File: config.mk
export PLATFORM = ihp-sg13g2
export DESIGN_NAME = multicycle_ctrl_fsm
export DESIGN_NICKNAME = d
export VERILOG_FILES = /design/src/rtl/cpu_ctrl_pkg.sv /design/src/rtl/multicycle_ctrl_fsm_opcode_decode.sv /design/src/rtl/multicycle_ctrl_fsm.sv
export SDC_FILE = /design/constraint.sdc
export NUM_CORES = 1
export LEC_CHECK = 0
export BUFFER_PORTS_ARGS = -buffer_cell sg13g2_buf_4
export CAP_MARGIN = 20
export CELL_PAD_IN_SITES_DETAIL_PLACEMENT = 0
export CELL_PAD_IN_SITES_GLOBAL_PLACEMENT = 1
export CORE_MARGIN = 20
export CORE_UTILIZATION = 37
export CTS_CLUSTER_SIZE = 8
export DETAILED_ROUTE_END_ITERATION = 7
export PLACE_DENSITY = 0.85
export RECOVER_POWER = 25
export SLEW_MARGIN = 40
export SYNTH_ARGS = -nofsm -noshare
export SYNTH_HDL_FRONTEND = slang
export SYNTH_SLANG_ARGS = --single-unit
File: constraint.sdc
create_clock -name clk -period 1.3 [get_ports clk]
set_clock_uncertainty 0.1 [all_clocks]
set_input_delay 0.195 -clock clk [delete_from_list [all_inputs] [get_ports clk]]
set_output_delay 0.195 -clock clk [all_outputs]
set_load 0.01 [all_outputs]
File: src/rtl/cpu_ctrl_pkg.sv
// ============================================================================
//  Module : cpu_ctrl_pkg
//  Brief  : Opcodes, state encoding and control-field encodings for the
//           multi-cycle RV-subset control path.
//  Rev    : 1.0  initial release
// ============================================================================
`default_nettype none

package cpu_ctrl_pkg;

    localparam logic [6:0] c_op_load   = 7'b0000011;
    localparam logic [6:0] c_op_store  = 7'b0100011;
    localparam logic [6:0] c_op_branch = 7'b1100011;
    localparam logic [6:0] c_op_r      = 7'b0110011;
    localparam logic [6:0] c_op_i      = 7'b0010011;

    localparam logic [2:0] c_f3_beq = 3'b000;
    localparam logic [2:0] c_f3_bne = 3'b001;

    localparam logic [1:0] c_imm_i    = 2'b00;
    localparam logic [1:0] c_imm_s    = 2'b01;
    localparam logic [1:0] c_imm_b    = 2'b10;
    localparam logic [1:0] c_imm_none = 2'b11;

    localparam logic [1:0] c_alu_add   = 2'b00;
    localparam logic [1:0] c_alu_sub   = 2'b01;
    localparam logic [1:0] c_alu_funct = 2'b10;

    typedef enum logic [2:0] {
        S_IDLE   = 3'd0,
        S_FETCH  = 3'd1,
        S_DECODE = 3'd2,
        S_EXEC   = 3'd3,
        S_MEM    = 3'd4,
        S_WB     = 3'd5,
        S_TRAP   = 3'd6
    } state_t;

endpackage

`default_nettype wire

File: src/rtl/multicycle_ctrl_fsm_opcode_decode.sv
// ============================================================================
//  Module : opcode_decode
//  Brief  : Classifies an opcode/funct3 pair into instruction classes.
//  Rev    : 1.0  initial release
// ============================================================================
`default_nettype none

module opcode_decode
    import cpu_ctrl_pkg::*;
(
    input  logic [6:0] i_opcode,
    input  logic [2:0] i_funct3,
    output logic       o_is_load,
    output logic       o_is_store,
    output logic       o_is_branch,
    output logic       o_is_r,
    output logic       o_is_i,
    output logic       o_illegal
);

    assign o_is_load   = (i_opcode == c_op_load);
    assign o_is_store  = (i_opcode == c_op_store);
    // Only BEQ/BNE are implemented; other branch flavours trap.
    assign o_is_branch = (i_opcode == c_op_branch) &&
                         ((i_funct3 == c_f3_beq) || (i_funct3 == c_f3_bne));
    assign o_is_r      = (i_opcode == c_op_r);
    assign o_is_i      = (i_opcode == c_op_i);
    assign o_illegal   = ~(o_is_load | o_is_store | o_is_branch | o_is_r | o_is_i);

endmodule

`default_nettype wire

File: src/rtl/multicycle_ctrl_fsm.sv
// ============================================================================
//  Module : multicycle_ctrl_fsm
//  Brief  : FETCH/DECODE/EXEC/MEM/WB sequencer driving datapath strobes.
//  Rev    : 1.0  initial release
// ============================================================================
`default_nettype none

module multicycle_ctrl_fsm
    import cpu_ctrl_pkg::*;
#(
    parameter int CNT_W    = 32,
    parameter bit MEM_WAIT = 1'b0
) (
    input  logic             clk,
    input  logic             rst_n,
    input  logic [31:0]      instr,
    input  logic             mem_ready,
    input  logic             alu_zero,
    output logic [2:0]       state_o,
    output logic             ir_write,
    output logic             pc_write,
    output logic             pc_src,
    output logic [1:0]       imm_sel,
    output logic             alu_src_b,
    output logic [1:0]       alu_op,
    output logic             mem_req,
    output logic             mem_we,
    output logic             reg_write,
    output logic             mem_to_reg,
    output logic             illegal,
    output logic [CNT_W-1:0] retired_cnt
);

    state_t           r_state;
    state_t           w_next;
    logic [6:0]       r_opcode;
    logic [2:0]       r_funct3;
    logic [CNT_W-1:0] r_cnt;
    logic             w_retire;
    logic             w_rdy;
    logic [6:0]       w_dec_op;
    logic [2:0]       w_dec_f3;
    logic             w_is_load, w_is_store, w_is_branch, w_is_r, w_is_i, w_dec_illegal;
    logic             w_unused;

    assign w_unused = ^{instr[31:15], instr[11:7]};
    assign w_rdy    = MEM_WAIT ? mem_ready : 1'b1;

    // DECODE classifies the live IR; later states use the latched fields.
    assign w_dec_op = (r_state == S_DECODE) ? instr[6:0]   : r_opcode;
    assign w_dec_f3 = (r_state == S_DECODE) ? instr[14:12] : r_funct3;

    opcode_decode u_dec (
        .i_opcode    (w_dec_op),
        .i_funct3    (w_dec_f3),
        .o_is_load   (w_is_load),
        .o_is_store  (w_is_store),
        .o_is_branch (w_is_branch),
        .o_is_r      (w_is_r),
        .o_is_i      (w_is_i),
        .o_illegal   (w_dec_illegal)
    );

    always_comb begin
        w_next     = r_state;
        w_retire   = 1'b0;
        ir_write   = 1'b0;
        pc_write   = 1'b0;
        pc_src     = 1'b0;
        imm_sel    = c_imm_none;
        alu_src_b  = 1'b0;
        alu_op     = c_alu_add;
        mem_req    = 1'b0;
        mem_we     = 1'b0;
        reg_write  = 1'b0;
        mem_to_reg = 1'b0;
        illegal    = 1'b0;
        case (r_state)
            S_IDLE: w_next = S_FETCH;
            S_FETCH: begin
                mem_req = 1'b1;
                if (w_rdy) begin
                    ir_write = 1'b1;
                    pc_write = 1'b1;
                    w_next   = S_DECODE;
                end
            end
            S_DECODE: w_next = w_dec_illegal ? S_TRAP : S_EXEC;
            S_EXEC: begin
                if (w_is_load || w_is_store) begin
                    imm_sel   = w_is_store ? c_imm_s : c_imm_i;
                    alu_src_b = 1'b1;
                    w_next    = S_MEM;
                end else if (w_is_r) begin
                    alu_op = c_alu_funct;
                    w_next = S_WB;
                end else if (w_is_i) begin
                    imm_sel   = c_imm_i;
                    alu_src_b = 1'b1;
                    alu_op    = c_alu_funct;
                    w_next    = S_WB;
                end else if (w_is_branch) begin
                    imm_sel  = c_imm_b;
                    alu_op   = c_alu_sub;
                    pc_src   = 1'b1;
                    pc_write = (r_funct3 == c_f3_bne) ? ~alu_zero : alu_zero;
                    w_retire = 1'b1;
                    w_next   = S_FETCH;
                end else begin
                    w_next = S_TRAP;
                end
            end
            S_MEM: begin
                imm_sel   = w_is_store ? c_imm_s : c_imm_i;
                alu_src_b = 1'b1;
                mem_req   = 1'b1;
                mem_we    = w_is_store;
                if (w_rdy) begin
                    w_retire = w_is_store;
                    w_next   = w_is_store ? S_FETCH : S_WB;
                end
            end
            S_WB: begin
                reg_write  = 1'b1;
                mem_to_reg = w_is_load;
                w_retire   = 1'b1;
                w_next     = S_FETCH;
            end
            S_TRAP: illegal = 1'b1;
            default: w_next = S_IDLE;
        endcase
    end

    always_ff @(posedge clk or negedge rst_n) begin
        if (!rst_n) begin
            r_state  <= S_IDLE;
            r_opcode <= 7'd0;
            r_funct3 <= 3'd0;
            r_cnt    <= '0;
        end else begin
            r_state <= w_next;
            if (r_state == S_DECODE) begin
                r_opcode <= instr[6:0];
                r_funct3 <= instr[14:12];
            end
            if (w_retire)
                r_cnt <= r_cnt + CNT_W'(1);
        end
    end

    assign state_o     = r_state;
    assign retired_cnt = r_cnt;

endmodule

`default_nettype wire
---- Yosys cells after proc, flatten, opt, wreduce, memory -nomap -nowiden ----
Cells that the tools add are included.
storage, ports and cells
  input bits .............................. 36
  word-level logic and storage cells ...... 72
  bits in registers ....................... 45
  output and inout bits ................... 48
cells by class
  equal/unequal tests ..................... 13
  reductions and logical operators ........ 7
  bitwise gates (word level) .............. 5
  multiplexer cells ....................... 42
  add/subtract/negate cells ............... 1
operators with widths
  cell                     count
  $add A32 B1 Y32 const B  1
  $mux W1                  22
  $mux W3                  7
  $pmux W3 S6              1
  $eq A7 B6 Y1 const B     2
  $mux W2                  7
  $eq A3 B1 Y1 const B     3
  $eq A3 B3 Y1 const B     3
  $eq A7 B2 Y1 const B     1
  $eq A7 B5 Y1 const B     1
  $eq A7 B7 Y1 const B     1
  $mux W7                  1
  $eq A3 B2 Y1 const B     2
  $logic_not A3 Y1         2
  $or A1 B1 Y1             4
  $pmux W1 S2              2
  $pmux W2 S2              1
  $reduce_or A2 Y1         2
  $pmux W1 S3              1
  $logic_or A1 B1 Y1       2
  $logic_and A1 B1 Y1      1
  $not A1 Y1               1

---- Depth between registers and ports, before layout ----
Gate-level depths: netlist (run 1).
  depth in word-level cells ............... 10
  mapped depth ............................ 9
  depth with buffers taken out ............ 6

---- By module ----
Synthesis (run 1) repeated with hierarchy kept, for this count alone.
unflattened totals
  cell total of the unflattened synthesis .. 230
  area total of the unflattened synthesis .. 4184.0 µm²
by module, submodules not included
  module               times used  cells an instance  area each (µm²)  seq. area each (µm²)
  multicycle_ctrl_fsm  1           215                4042.4           2204.5
  opcode_decode        1           15                 141.5            0.0

---- Least setup slack after synthesis (run 1) ----
Ideal clock, no wire load.
  path type ............................... register to register
  start ................................... register r_state[0], in the netlist state_o[0]
  end ..................................... register r_cnt[17], in the netlist retired_cnt[17]
  setup slack ............................. -0.192 ns
  stages on the path, launching flop included .. 10
  buffers on the path ..................... 3
  data required time ...................... 1.076 ns
  period minus slack after synthesis ...... 1.492 ns
  setup time .............................. 0.124 ns
  arrival ................................. 1.269 ns
  cells stage by stage .................... dfrbpq_1 > buf_16 > nand2b_2 > nor4_2 > a22oi_1 > o21ai_1 > buf_4 > buf_8 > nand4_1 > xnor2_1
on the way
  longest elaborated chain between the ends .. 10
  elaborated cells between the ends (all ways) .. 21
  classes of those cells .................. 10 x eq/ne; 7 x mux; 4 x reduce/logical
ends and longest elaborated chain
  item                                                     line                                                  text
  start, declared                                          multicycle_ctrl_fsm.sv:34                             state_t r_state;
  start signal, assigned                                   multicycle_ctrl_fsm.sv:141                            r_state <= w_next;
  $eq A3 B2 Y1                                             multicycle_ctrl_fsm.sv:50, multicycle_ctrl_fsm.sv:51
  $mux W3                                                  --
  $eq A3 B1 Y1 / $logic_not A3 Y1 (equally long branches)  multicycle_ctrl_fsm_opcode_decode.sv:25               ((i_funct3 == c_f3_beq) || (i_funct3 == c_f3_bne));
  $logic_or A1 B1 Y1                                       multicycle_ctrl_fsm_opcode_decode.sv:25
  $logic_and A1 B1 Y1                                      multicycle_ctrl_fsm_opcode_decode.sv:24               assign o_is_branch = (i_opcode == c_op_branch) &&
  $mux W1                                                  multicycle_ctrl_fsm.sv:102                            end else if (w_is_branch) begin
  $mux W1                                                  multicycle_ctrl_fsm.sv:97                             end else if (w_is_i) begin
  $mux W1                                                  multicycle_ctrl_fsm.sv:94                             end else if (w_is_r) begin
  $mux W1                                                  multicycle_ctrl_fsm.sv:90                             if (w_is_load || w_is_store) begin
  $pmux W1 S3 (*)                                          multicycle_ctrl_fsm.sv:78                             case (r_state)
  end signal, assigned                                     multicycle_ctrl_fsm.sv:147                            r_cnt <= r_cnt + CNT_W'(1);
  end, declared                                            multicycle_ctrl_fsm.sv:38                             logic [CNT_W-1:0] r_cnt;
Mark *: on every way between the ends. The rest lies on a longest branch, timed or not.
A chain may end at the register's enable or synchronous reset.

---- Final worst setup path (run 1) ----
  start ................................... register r_state[0], in the netlist state_o[0]
  end ..................................... output port imm_sel[0]
on the way
  longest elaborated chain between the ends .. 10
  elaborated cells between the ends (all ways) .. 21
  classes of those cells .................. 9 x eq/ne; 8 x mux; 4 x reduce/logical
ends and longest elaborated chain
  item                                                     line                                                  text
  $eq A3 B2 Y1                                             multicycle_ctrl_fsm.sv:50, multicycle_ctrl_fsm.sv:51
  $mux W3                                                  --
  $eq A3 B1 Y1 / $logic_not A3 Y1 (equally long branches)  multicycle_ctrl_fsm_opcode_decode.sv:25
  $logic_or A1 B1 Y1                                       multicycle_ctrl_fsm_opcode_decode.sv:25
  $logic_and A1 B1 Y1                                      multicycle_ctrl_fsm_opcode_decode.sv:24
  $mux W1                                                  multicycle_ctrl_fsm.sv:102
  $mux W2                                                  multicycle_ctrl_fsm.sv:97
  $mux W2                                                  multicycle_ctrl_fsm.sv:94
  $mux W2                                                  multicycle_ctrl_fsm.sv:90
  $pmux W2 S2 (*)                                          multicycle_ctrl_fsm.sv:78
  end, declared                                            multicycle_ctrl_fsm.sv:23                             output logic [1:0] imm_sel,
Marked as above.

==> impl_metrics.env, run 1 <==
export IMPL_outcome="finished, violations left"
export IMPL_violations="negative setup slack"
export IMPL_layout_commonest_cell="buf_1"
export IMPL_timing_hold_ws_ns=0.0237
export IMPL_grt_pass1_wl_mm=13.6
export IMPL_post_place_ws_ns=-0.217
export IMPL_gp_congestion=0.487
export IMPL_fillers=602
export IMPL_arrival_ns=1.30
export IMPL_ant_nets=0
export IMPL_fin_crit_ns=1.60
export IMPL_dr_pass1_iters=4
export IMPL_slew_viol_final=0
export IMPL_critical_path_class="reg -> out"
export IMPL_synth_comb_area_leader="simple AND/OR/NAND/NOR gates"
export IMPL_synth_top_area_share_pct=52.5
export IMPL_cap_violations=0
export IMPL_worstSetupEndpointType="output port"
export IMPL_power_density_nw_per_um2=778
export IMPL_reg2reg_depth=9
export IMPL_worstHoldEndpoint="r_funct3[0]$_DFF_PN0_"
export IMPL_wl_mm=8.64
export IMPL_final_cell_mix="buf_1, buf_4, dfrbpq_1"
export IMPL_rrSetupSlack_ns=-0.21
export IMPL_finalSetupViolCount=43
export IMPL_syn_to_final_growth_pct=44.5
export IMPL_ir_drop_uv=11700
export IMPL_synthMuxAreaShare_pct=3.46
export IMPL_netlist_top_cells_area="dfrbpq_1, xnor2_1, nand4_1"
export IMPL_synthSimpleGateAreaFrac_pct=21.3
export IMPL_yosysSeqAreaShare_pct=52.5
export IMPL_r2r_start="r_funct3[1]$_DFF_PN0_"
export IMPL_slew_headroom_pct=90.5
export IMPL_grt_overflow=0
export IMPL_fmax_mhz=627
export IMPL_drv_fanout=0
export IMPL_clk_pin_slew_ns=0.04
export IMPL_synth_nets=253
export IMPL_min_delay_path_class="in -> reg"
export IMPL_place_area_um2=5550
export IMPL_rr_endpoint="retired_cnt[22]$_DFFE_PN0P_"
export IMPL_nNetsFinal=414
export IMPL_vias=2013
export IMPL_yosys_warnings=1
export IMPL_place_port_buffers=60
export IMPL_dp_hpwl_mm=6.92
export IMPL_synth_xor_area_share_pct=11.4
export IMPL_viasPerCell=5.26
export IMPL_fp_dieArea_um2=21500
export IMPL_yosysTopAreaCell="dfrbpq_1"
export IMPL_clkSinkCount=45
export IMPL_critPathLaunchType="flop"
export IMPL_drive_above_1_share_pct=29.5
export IMPL_p_leak_nw=342
export IMPL_avgSynthCellArea_um2=19.3
export IMPL_design_area_um2=6070
export IMPL_drt_iter0_drc=85
export IMPL_synth_cells=217
export IMPL_min_from="instr[12]"
export IMPL_core_area_um2=10800
export IMPL_post_drt_wl_per_cell_um=22.6
export IMPL_io_pins=84
export IMPL_clock_latency_ns=0.23
export IMPL_crit_required_ns=1.00
export IMPL_whs_path_depth=3
export IMPL_layout_setup_ws_ns=-0.296
export IMPL_synth_area_um2=4200
export IMPL_cts_tree="built"
export IMPL_hold_buffers=0
export IMPL_hold_viol_final=0
export IMPL_nWellTaps=0
export IMPL_die_h_um=147
export IMPL_rsz0062_at_grt="true"
export IMPL_cts_htree_levels=3
export IMPL_grt_pass1_vias=2120
export IMPL_initial_core_util_pct=38.8
export IMPL_cts_root_buf="buf_4"
export IMPL_synth_distinct_cells=30
export IMPL_worstPathMaxFanout=4
export IMPL_die_width_um=147
export IMPL_drc=0
export IMPL_numCtsBuffers=9
export IMPL_antenna_found_initial=0
export IMPL_grt_max_degree=9
export IMPL_period_share_pct=123
export IMPL_synth_compound_area_share_pct=4.49
export IMPL_rows=27
export IMPL_ys_seq_elements=45
export IMPL_fin_util_pct=56.0
export IMPL_grt_usage_pct=5.67
export IMPL_worstMarginPinSlew_ns=0.237
export IMPL_antenna_cells=0
export IMPL_cts_max_path_buffers=2
-- cells by family (layout without fill, tap and decap cells) --
kind of cell | count (synthesis) | after routing
xor+xnor | 33 | 33
buf+inv | 22 | 188
flops | 45 | 45
simple gates | 91 | 91
compound gates | 18 | 18
mux | 8 | 8
-- report_power, final --
group,total (W),internal [W],switching (W)
Sequential,0.00237,0.00227,0.0000996
Combinational,0.00174,0.00101,0.000735
Clock,0.000605,0.000296,0.000309
Total,0.00472,0.00357,0.00114
-- per-stage QoR --
| stage | std cells | setup TNS, ns | total power [W] |
|---|---|---|---|
| final | 383 | -6.94 | 0.00472 |
| after global routing | 383 | -10.87 | 0.00495 |
| after CTS | 377 | -6.70 | 0.00465 |
| after detailed placement | 349 | -5.62 | 0.00383 |
| after global placement | 349 | -4.82 | 0.00380 |
| after floorplan | 217 | -2.65 | 0.00323 |
-- Yosys cell counts --
master,number
dfrbpq_1,45
xnor2_1,31
and2_1,15
nand4_1,15
nand2_1,13
nand3_1,13
inv_1,8
mux2_1,8
nor2_1,6
o21ai_1,6
a21o_1,5
and3_1,5
buf_8,5
a22oi_1,4
and4_1,4
buf_1,4
or2_2,4
a21oi_1,3
buf_4,3
nand2b_1,3
nor3_1,3
nor4_1,3
nor2b_1,2
or2_1,2
xor2_1,2
buf_16,1
inv_2,1
nand2b_2,1
nand3b_1,1
nor4_2,1
-- worst max-delay path: stages (launching register included) --
cell      delay (ns)
dfrbpq_2        0.19
nand2b_2        0.12
nor4_2          0.11
buf_1           0.10
a22oi_1         0.13
or2_1           0.15
o21ai_1         0.04
a21o_1          0.13
buf_4           0.09
-- area by class of cell --
class                      instances  area [um2]  share of cell area [%]
clock buffer                      13         160                    2.63
clock inverter                     3        16.3                   0.269
inverter                           9        50.8                   0.838
multi-input combinational        150        1770                    29.1
sequential                        45        2210                    36.5
timing repair buffer             163        1860                    30.7
-- registers in the layout, indices dropped and copies added (netlist names) --
| register | cells |
|---|---|
| r_opcode | 7 |
| r_funct3 | 3 |
| retired_cnt | 32 |
| state_o | 3 |
-- how the worst max path moves through the flow --
stage                                 startpoint                           to  depth (start not counted)
after floorplan           state_o[0]$_DFFE_PN0N_  retired_cnt[17]$_DFFE_PN0P_                          9
after global placement                  instr[2]  retired_cnt[30]$_DFFE_PN0P_                          9
after detailed placement                instr[2]  retired_cnt[15]$_DFFE_PN0P_                          9
after CTS                 state_o[0]$_DFFE_PN0N_                   imm_sel[0]                          8
after global routing      state_o[0]$_DFFE_PN0N_                   imm_sel[0]                          8
final                     state_o[0]$_DFFE_PN0N_                   imm_sel[0]                          8
-- metal layers --
layer,wire (um),GRT usage [%],vias to the layer above
Metal4,91,0,2
Metal1,-,-,1103
Metal5,7,0,-
Metal3,3430,8.26,26
Metal2,5110,15.3,882
-- what timing repair did --
| action | CTS | global route |
|---|---|---|
| cloned | 0 | 0 |
| pin swaps | 6 | 11 |
| setup buffers | 17 | 6 |
| endpoints found under the setup margin | 44 | 47 |
| resized for setup | 16 | 15 |
No activity file was read; power rests on OpenSTA's default activity.
==> run 2, diff against run 1 <==
--- a/config.mk
+++ b/config.mk
@@ -5,15 +5,16 @@
 export SDC_FILE = /design/constraint.sdc
 export NUM_CORES = 1
 export LEC_CHECK = 0
+export ABC_AREA = 1
 export BUFFER_PORTS_ARGS = -buffer_cell sg13g2_buf_4
 export CAP_MARGIN = 20
 export CELL_PAD_IN_SITES_DETAIL_PLACEMENT = 0
 export CELL_PAD_IN_SITES_GLOBAL_PLACEMENT = 1
 export CORE_MARGIN = 20
-export CORE_UTILIZATION = 37
+export CORE_UTILIZATION = 35
 export CTS_CLUSTER_SIZE = 8
 export DETAILED_ROUTE_END_ITERATION = 7
-export PLACE_DENSITY = 0.85
+export PLACE_DENSITY = 0.84
 export RECOVER_POWER = 25
 export SLEW_MARGIN = 40
 export SYNTH_ARGS = -nofsm -noshare
==> impl_metrics.env, run 2 <==
export IMPL_outcome="finished, violations left"
export IMPL_violations="negative setup slack"
export IMPL_initial_core_util_pct=36.9
export IMPL_ys_seq_elements=45
export IMPL_setup_tns_ns=-25.11
export IMPL_post_place_ws_ns=-0.850
export IMPL_grt_max_degree=9
export IMPL_fillers=597
export IMPL_numCtsBuffers=9
export IMPL_core_area_um2=10900
export IMPL_synth_top_area_share_pct=54.9
export IMPL_grt_pass1_vias=2276
export IMPL_cts_tree="built"
export IMPL_wl_mm=9.48
export IMPL_synth_distinct_cells=23
export IMPL_synth_area_um2=4010
export IMPL_clock_latency_ns=0.23
export IMPL_cts_htree_levels=3
export IMPL_die_h_um=147
export IMPL_synth_cells=248
export IMPL_yosys_warnings=1
export IMPL_netlist_top_cells_area="dfrbpq_1, nand2_1, inv_1"
export IMPL_post_drt_wl_per_cell_um=21.7
export IMPL_drv_fanout=0
export IMPL_place_port_buffers=60
export IMPL_finalSetupViolCount=45
export IMPL_worstPathMaxFanout=6
export IMPL_drc=0
export IMPL_arrival_ns=2.26
export IMPL_cap_violations=0
export IMPL_slew_viol_final=0
export IMPL_antenna_cells=0
export IMPL_layout_commonest_cell="buf_1"
export IMPL_dp_cells=392
export IMPL_viasPerCell=4.97
export IMPL_die_width_um=147
export IMPL_critical_path_buf_inv_count=2
export IMPL_crit_chain="inv_4 > nor3_2 > buf_1 > nand2_1 > nand2_2 > nand2_2 > nor3_2 > nand4_1 > nand2_2 > nand4_1 > nor2_2 > nand3_1 > nor2_2 > nand3_1 > nor2_2 > nand3_1 > xnor2_1"
export IMPL_vias=2169
export IMPL_crit_family="simple AND/OR/NAND/NOR gates"
export IMPL_seq_area_um2=2210
export IMPL_fp_dieArea_um2=21600
export IMPL_syn_to_final_growth_pct=54.8
export IMPL_hold_viol_final=0
export IMPL_avgSynthCellArea_um2=16.2
export IMPL_antenna_found_initial=0
export IMPL_rsz0062_at_grt="true"
export IMPL_synth_nets=284
export IMPL_min_delay_path_class="in -> reg"
export IMPL_grt_pass1_wl_mm=14.6
export IMPL_clkSinkCount=45
export IMPL_nWellTaps=0
export IMPL_critPathLaunchType="flop"
export IMPL_p_total_w=0.00470
export IMPL_worstMarginPinSlew_ns=0.240
export IMPL_p_leak_nw=334
export IMPL_gp_congestion=0.510
export IMPL_dp_hpwl_mm=7.02
export IMPL_final_cell_mix="buf_1, buf_4, dfrbpq_1"
export IMPL_cts_max_path_buffers=2
export IMPL_period_share_pct=173
export IMPL_slew_headroom_pct=90.4
export IMPL_power_density_nw_per_um2=756
export IMPL_cp_depth=17
export IMPL_max_stage_delay_ns=0.21
export IMPL_grt_usage_pct=6.02
export IMPL_cts_root_buf="buf_4"
export IMPL_hold_buffers=0
export IMPL_drt_iter0_drc=88
export IMPL_synth_commonest_cells="dfrbpq_1, inv_1, nand2_1"
export IMPL_fmax_mhz=445
export IMPL_fin_cells=436
export IMPL_dr_pass1_iters=4
export IMPL_largest_reg_flops=32
export IMPL_yosysTopAreaCell="dfrbpq_1"
export IMPL_reg2reg_depth=17
export IMPL_rows=27
export IMPL_multi_input_area_um2=1720
export IMPL_crit_required_ns=1.31
export IMPL_ir_drop_uv=8770
export IMPL_synth_flop_cell="dfrbpq_1"
export IMPL_whs_path_depth=2
export IMPL_worstSetupEndpointType="flop"
export IMPL_layout_setup_ws_ns=-0.948
export IMPL_grt_overflow=0
export IMPL_design_area_um2=6210
export IMPL_fin_crit_ns=2.25
export IMPL_crit_slowest_cell="dfrbpq_2"
export IMPL_ant_nets=0
export IMPL_nNetsFinal=467
export IMPL_clk_pin_slew_ns=0.05
export IMPL_critical_path_class="reg -> reg"
export IMPL_synth_most_common_cell="dfrbpq_1"
export IMPL_place_area_um2=5540
export IMPL_yosysSeqAreaShare_pct=54.9
export IMPL_drive_above_1_share_pct=34.6
export IMPL_io_pins=84
run 2: cell types whose count changed after synthesis, moves of 6 or more:
cell,previous run,this run
a21oi_1,3,13
and2_1,15,0
inv_1,8,39
mux2_1,8,1
nand2_1,13,35
nand2_2,0,6
nor2_1,6,16
nor2b_1,2,9
xnor2_1,31,13
run 2: repair_timing:
action,4_1_cts,5_1_grt
setup buffers,32,28
hold endpoints to repair,0,0
resized for setup,33,34
pin swaps,13,18
setup endpoints to repair,46,47
run 2: power breakdown:
group / internal (W) / switching (W)
combinational: 0.000887 / 0.000874
clock: 0.000296 / 0.000310
sequential: 0.00225 / 0.0000870
total: 0.00343 / 0.00127
run 2: logic make-up (layout without fill, tap and decap cells):
| group | after synthesis | in the layout | synth area share, % |
|---|---|---|---|
| mux | 1 | 1 | 0.452 |
| simple gates | 119 | 119 | 26.7 |
| xor+xnor | 19 | 19 | 6.87 |
| compound gates | 21 | 21 | 4.79 |
| flops | 45 | 45 | 54.9 |
| buf+inv | 43 | 231 | 6.24 |
run 2: final timing paths:
kind                                   startpoint                     endpoint  slack (ns)
max                        state_o[1]$_DFFE_PN0N_  retired_cnt[16]$_DFFE_PN0P_       -0.95
min                                     instr[12]        r_funct3[0]$_DFF_PN0_        0.05
max reg2reg                state_o[1]$_DFFE_PN0N_  retired_cnt[16]$_DFFE_PN0P_       -0.95
min reg2reg                 r_opcode[1]$_DFF_PN0_        r_opcode[1]$_DFF_PN0_        0.20
max in group asynchronous                   rst_n  retired_cnt[13]$_DFFE_PN0P_        0.64
min in group asynchronous                   rst_n       state_o[1]$_DFFE_PN0N_        0.29
run 2: area by class of cell:
cell class,count,area share (%)
inverters,41,3.97
repair buffers,174,29.9
clock buffers,13,2.57
flip-flops and latches,45,35.6
clock inverters,3,0.263
multi-input cells,160,27.7
run 2: through the flow:
step	utilization, %	hold slack (ns)
2_1_floorplan	-	0.188
3_3_place_gp	50.9	0.200
3_5_place_dp	50.9	0.204
4_1_cts	55.1	0.0379
5_1_grt	57.1	0.0229
6_report	57.1	0.0497
run 2: metal layers:
layer   track usage, %  routed length (um)  part of all wire (%)
Metal2            16.3                5690                    60
Metal3            8.73                3650                    39
Metal4               0                 137                   1.4
Metal5               0                   0                     0
==> run 3, diff against run 2 <==
--- a/config.mk
+++ b/config.mk
@@ -11,10 +11,10 @@
 export CELL_PAD_IN_SITES_DETAIL_PLACEMENT = 0
 export CELL_PAD_IN_SITES_GLOBAL_PLACEMENT = 1
 export CORE_MARGIN = 20
-export CORE_UTILIZATION = 35
+export CORE_UTILIZATION = 39
 export CTS_CLUSTER_SIZE = 8
 export DETAILED_ROUTE_END_ITERATION = 7
-export PLACE_DENSITY = 0.84
+export PLACE_DENSITY = 0.88
 export RECOVER_POWER = 25
 export SLEW_MARGIN = 40
 export SYNTH_ARGS = -nofsm -noshare
==> constraint.sdc (replaced) <==
create_clock -name clk -period 2.5 [get_ports clk]
set_clock_uncertainty 0.1 [all_clocks]
set_input_delay 0.375 -clock clk [delete_from_list [all_inputs] [get_ports clk]]
set_output_delay 0.375 -clock clk [all_outputs]
set_load 0.01 [all_outputs]
==> impl_metrics.env, run 3 (synthesis gave the netlist of run 2 again) <==
export IMPL_layout_setup_ws_ns=0.255
export IMPL_nWellTaps=0
export IMPL_fillers=570
export IMPL_fmax_mhz=445
export IMPL_nNetsFinal=376
export IMPL_outcome="finished, final reports clean"
export IMPL_critPathLaunchType="flop"
export IMPL_dp_hpwl_mm=6.28
export IMPL_finalSetupViolCount=0
export IMPL_syn_to_final_growth_pct=29.5
export IMPL_core_area_um2=9950
export IMPL_grt_usage_pct=5.50
export IMPL_setup_tns_ns=0
export IMPL_wl_mm=7.62
export IMPL_cts_root_buf="buf_4"
export IMPL_worstPathMaxFanout=7
export IMPL_rsz0062_at_grt="false"
export IMPL_clkSinkCount=45
export IMPL_period_share_pct=89.8
export IMPL_max_stage_delay_ns=0.24
export IMPL_critical_path_class="reg -> reg"
export IMPL_post_drt_wl_per_cell_um=22.3
export IMPL_crit_chain="inv_4 > nor3_2 > buf_8 > nand2_1 > nand2_1 > nand2_2 > nor3_2 > nand4_1 > nand2_2 > nand4_1 > nor3_2 > nand3_1 > nor2b_1 > nand3_1 > nor2_1 > nand4_1 > nand2_1"
export IMPL_grt_pass1_wl_mm=12.1
export IMPL_largest_reg_flops=32
export IMPL_die_width_um=141
export IMPL_crit_family="simple AND/OR/NAND/NOR gates"
export IMPL_dp_cells=327
export IMPL_initial_core_util_pct=40.3
export IMPL_drc=0
export IMPL_antenna_found_initial=0
export IMPL_rows=26
export IMPL_timing_hold_ws_ns=0.204
export IMPL_place_port_buffers=60
export IMPL_critical_path_buf_inv_count=2
export IMPL_drive_above_1_share_pct=26.4
export IMPL_min_delay_path_class="reg -> reg"
export IMPL_cap_violations=0
export IMPL_worstSetupEndpointType="flop"
export IMPL_p_leak_nw=330
export IMPL_grt_pass1_vias=1893
export IMPL_hold_viol_final=0
export IMPL_wl_metal4_um=77
export IMPL_viasPerCell=5.24
export IMPL_p_total_w=0.00210
export IMPL_grt_overflow=0
export IMPL_grt_max_degree=9
export IMPL_hold_buffers=0
export IMPL_numCtsBuffers=9
export IMPL_fp_dieArea_um2=20000
export IMPL_power_density_nw_per_um2=404
export IMPL_cts_tree="built"
export IMPL_layout_commonest_cell="buf_4"
export IMPL_gp_congestion=0.481
export IMPL_drv_fanout=0
export IMPL_die_h_um=141
export IMPL_antenna_cells=0
export IMPL_worstMarginPinSlew_ns=0.254
export IMPL_vias=1786
export IMPL_cts_max_path_buffers=2
export IMPL_wl_metal2_mm=4.56
export IMPL_drt_iter0_drc=74
export IMPL_final_cell_mix="buf_4, dfrbpq_1, inv_1"
export IMPL_io_pins=84
export IMPL_wl_metal3_mm=2.98
export IMPL_cts_htree_levels=3
export IMPL_slew_headroom_pct=89.9
export IMPL_dr_pass1_iters=4
export IMPL_arrival_ns=2.25
export IMPL_fin_crit_ns=2.24
export IMPL_slew_viol_final=0
export IMPL_crit_required_ns=2.51
export IMPL_ir_drop_uv=4620
export IMPL_fin_cells=341
export IMPL_crit_slowest_cell="dfrbpq_2"
export IMPL_post_place_ws_ns=0.139
export IMPL_clock_latency_ns=0.23
export IMPL_ant_nets=0
export IMPL_clk_pin_slew_ns=0.04
==> run 3: layout make-up <==
cell class | instances | area (um2) | share of cell area (%)
Timing Repair Buffer | 83 | 1050 | 20.2
Inverter | 41 | 234 | 4.50
Clock inverter | 3 | 16.3 | 0.314
Multi-Input combinational cell | 160 | 1560 | 30.0
Sequential cell | 45 | 2210 | 42.5
Clock buffer | 9 | 131 | 2.51
==> run 3: path summary, 6_finish.rpt <==
| check | depth (start not counted) | startpoint | slack (ns) | end |
|---|---|---|---|---|
| setup / recovery | 17 | state_o[1]$_DFFE_PN0N_ | 0.26 | retired_cnt[31]$_DFFE_PN0P_ |
| hold / removal | 1 | retired_cnt[21]$_DFFE_PN0P_ | 0.20 | retired_cnt[21]$_DFFE_PN0P_ |
| setup reg to reg | 17 | state_o[1]$_DFFE_PN0N_ | 0.26 | retired_cnt[31]$_DFFE_PN0P_ |
| hold reg to reg | 1 | retired_cnt[21]$_DFFE_PN0P_ | 0.20 | retired_cnt[21]$_DFFE_PN0P_ |
| max in group asynchronous | 3 | rst_n | 1.42 | retired_cnt[22]$_DFFE_PN0P_ |
| min in group asynchronous | 1 | rst_n | 0.41 | retired_cnt[11]$_DFFE_PN0P_ |
==> run 3: worst register-to-register path, stage delays in order, from the launching register on <==
cell	delay (ns)
dfrbpq_2	0.24
inv_4	0.05
nor3_2	0.12
buf_8	0.11
nand2_1	0.06
nand2_1	0.07
nand2_2	0.07
nor3_2	0.13
nand4_1	0.16
nand2_2	0.09
nand4_1	0.15
nor3_2	0.13
nand3_1	0.13
nor2b_1	0.10
nand3_1	0.09
nor2_1	0.15
nand4_1	0.12
nand2_1	0.05
==> run 3: where the power goes <==
part	total [W]	internal [W]	switching [W]
Combinational	0.000572	0.000264	0.000307
Clock	0.000287	0.000136	0.000151
Sequential	0.00124	0.00117	0.0000732
==> run 3: timing repair <==
| action | CTS | global route |
|---|---|---|
| gates resized for setup | 0 | 3 |
| setup buffers | 0 | 2 |
| endpoints found under the setup margin | 0 | 6 |
==> run 3: stage by stage <==
step	util, %	cell area, um2
after floorplan	-	4010
after global placement	50.4	5020
after detailed placement	50.4	5020
after CTS	51.9	5170
after global routing	52.2	5200
final	52.2	5200
==> run 3: layer usage <==
metal	GRT usage [%]	part of all wire, %
Metal2	15.3	60
Metal4	0	1.0
Metal5	0	0
Metal3	7.65	39
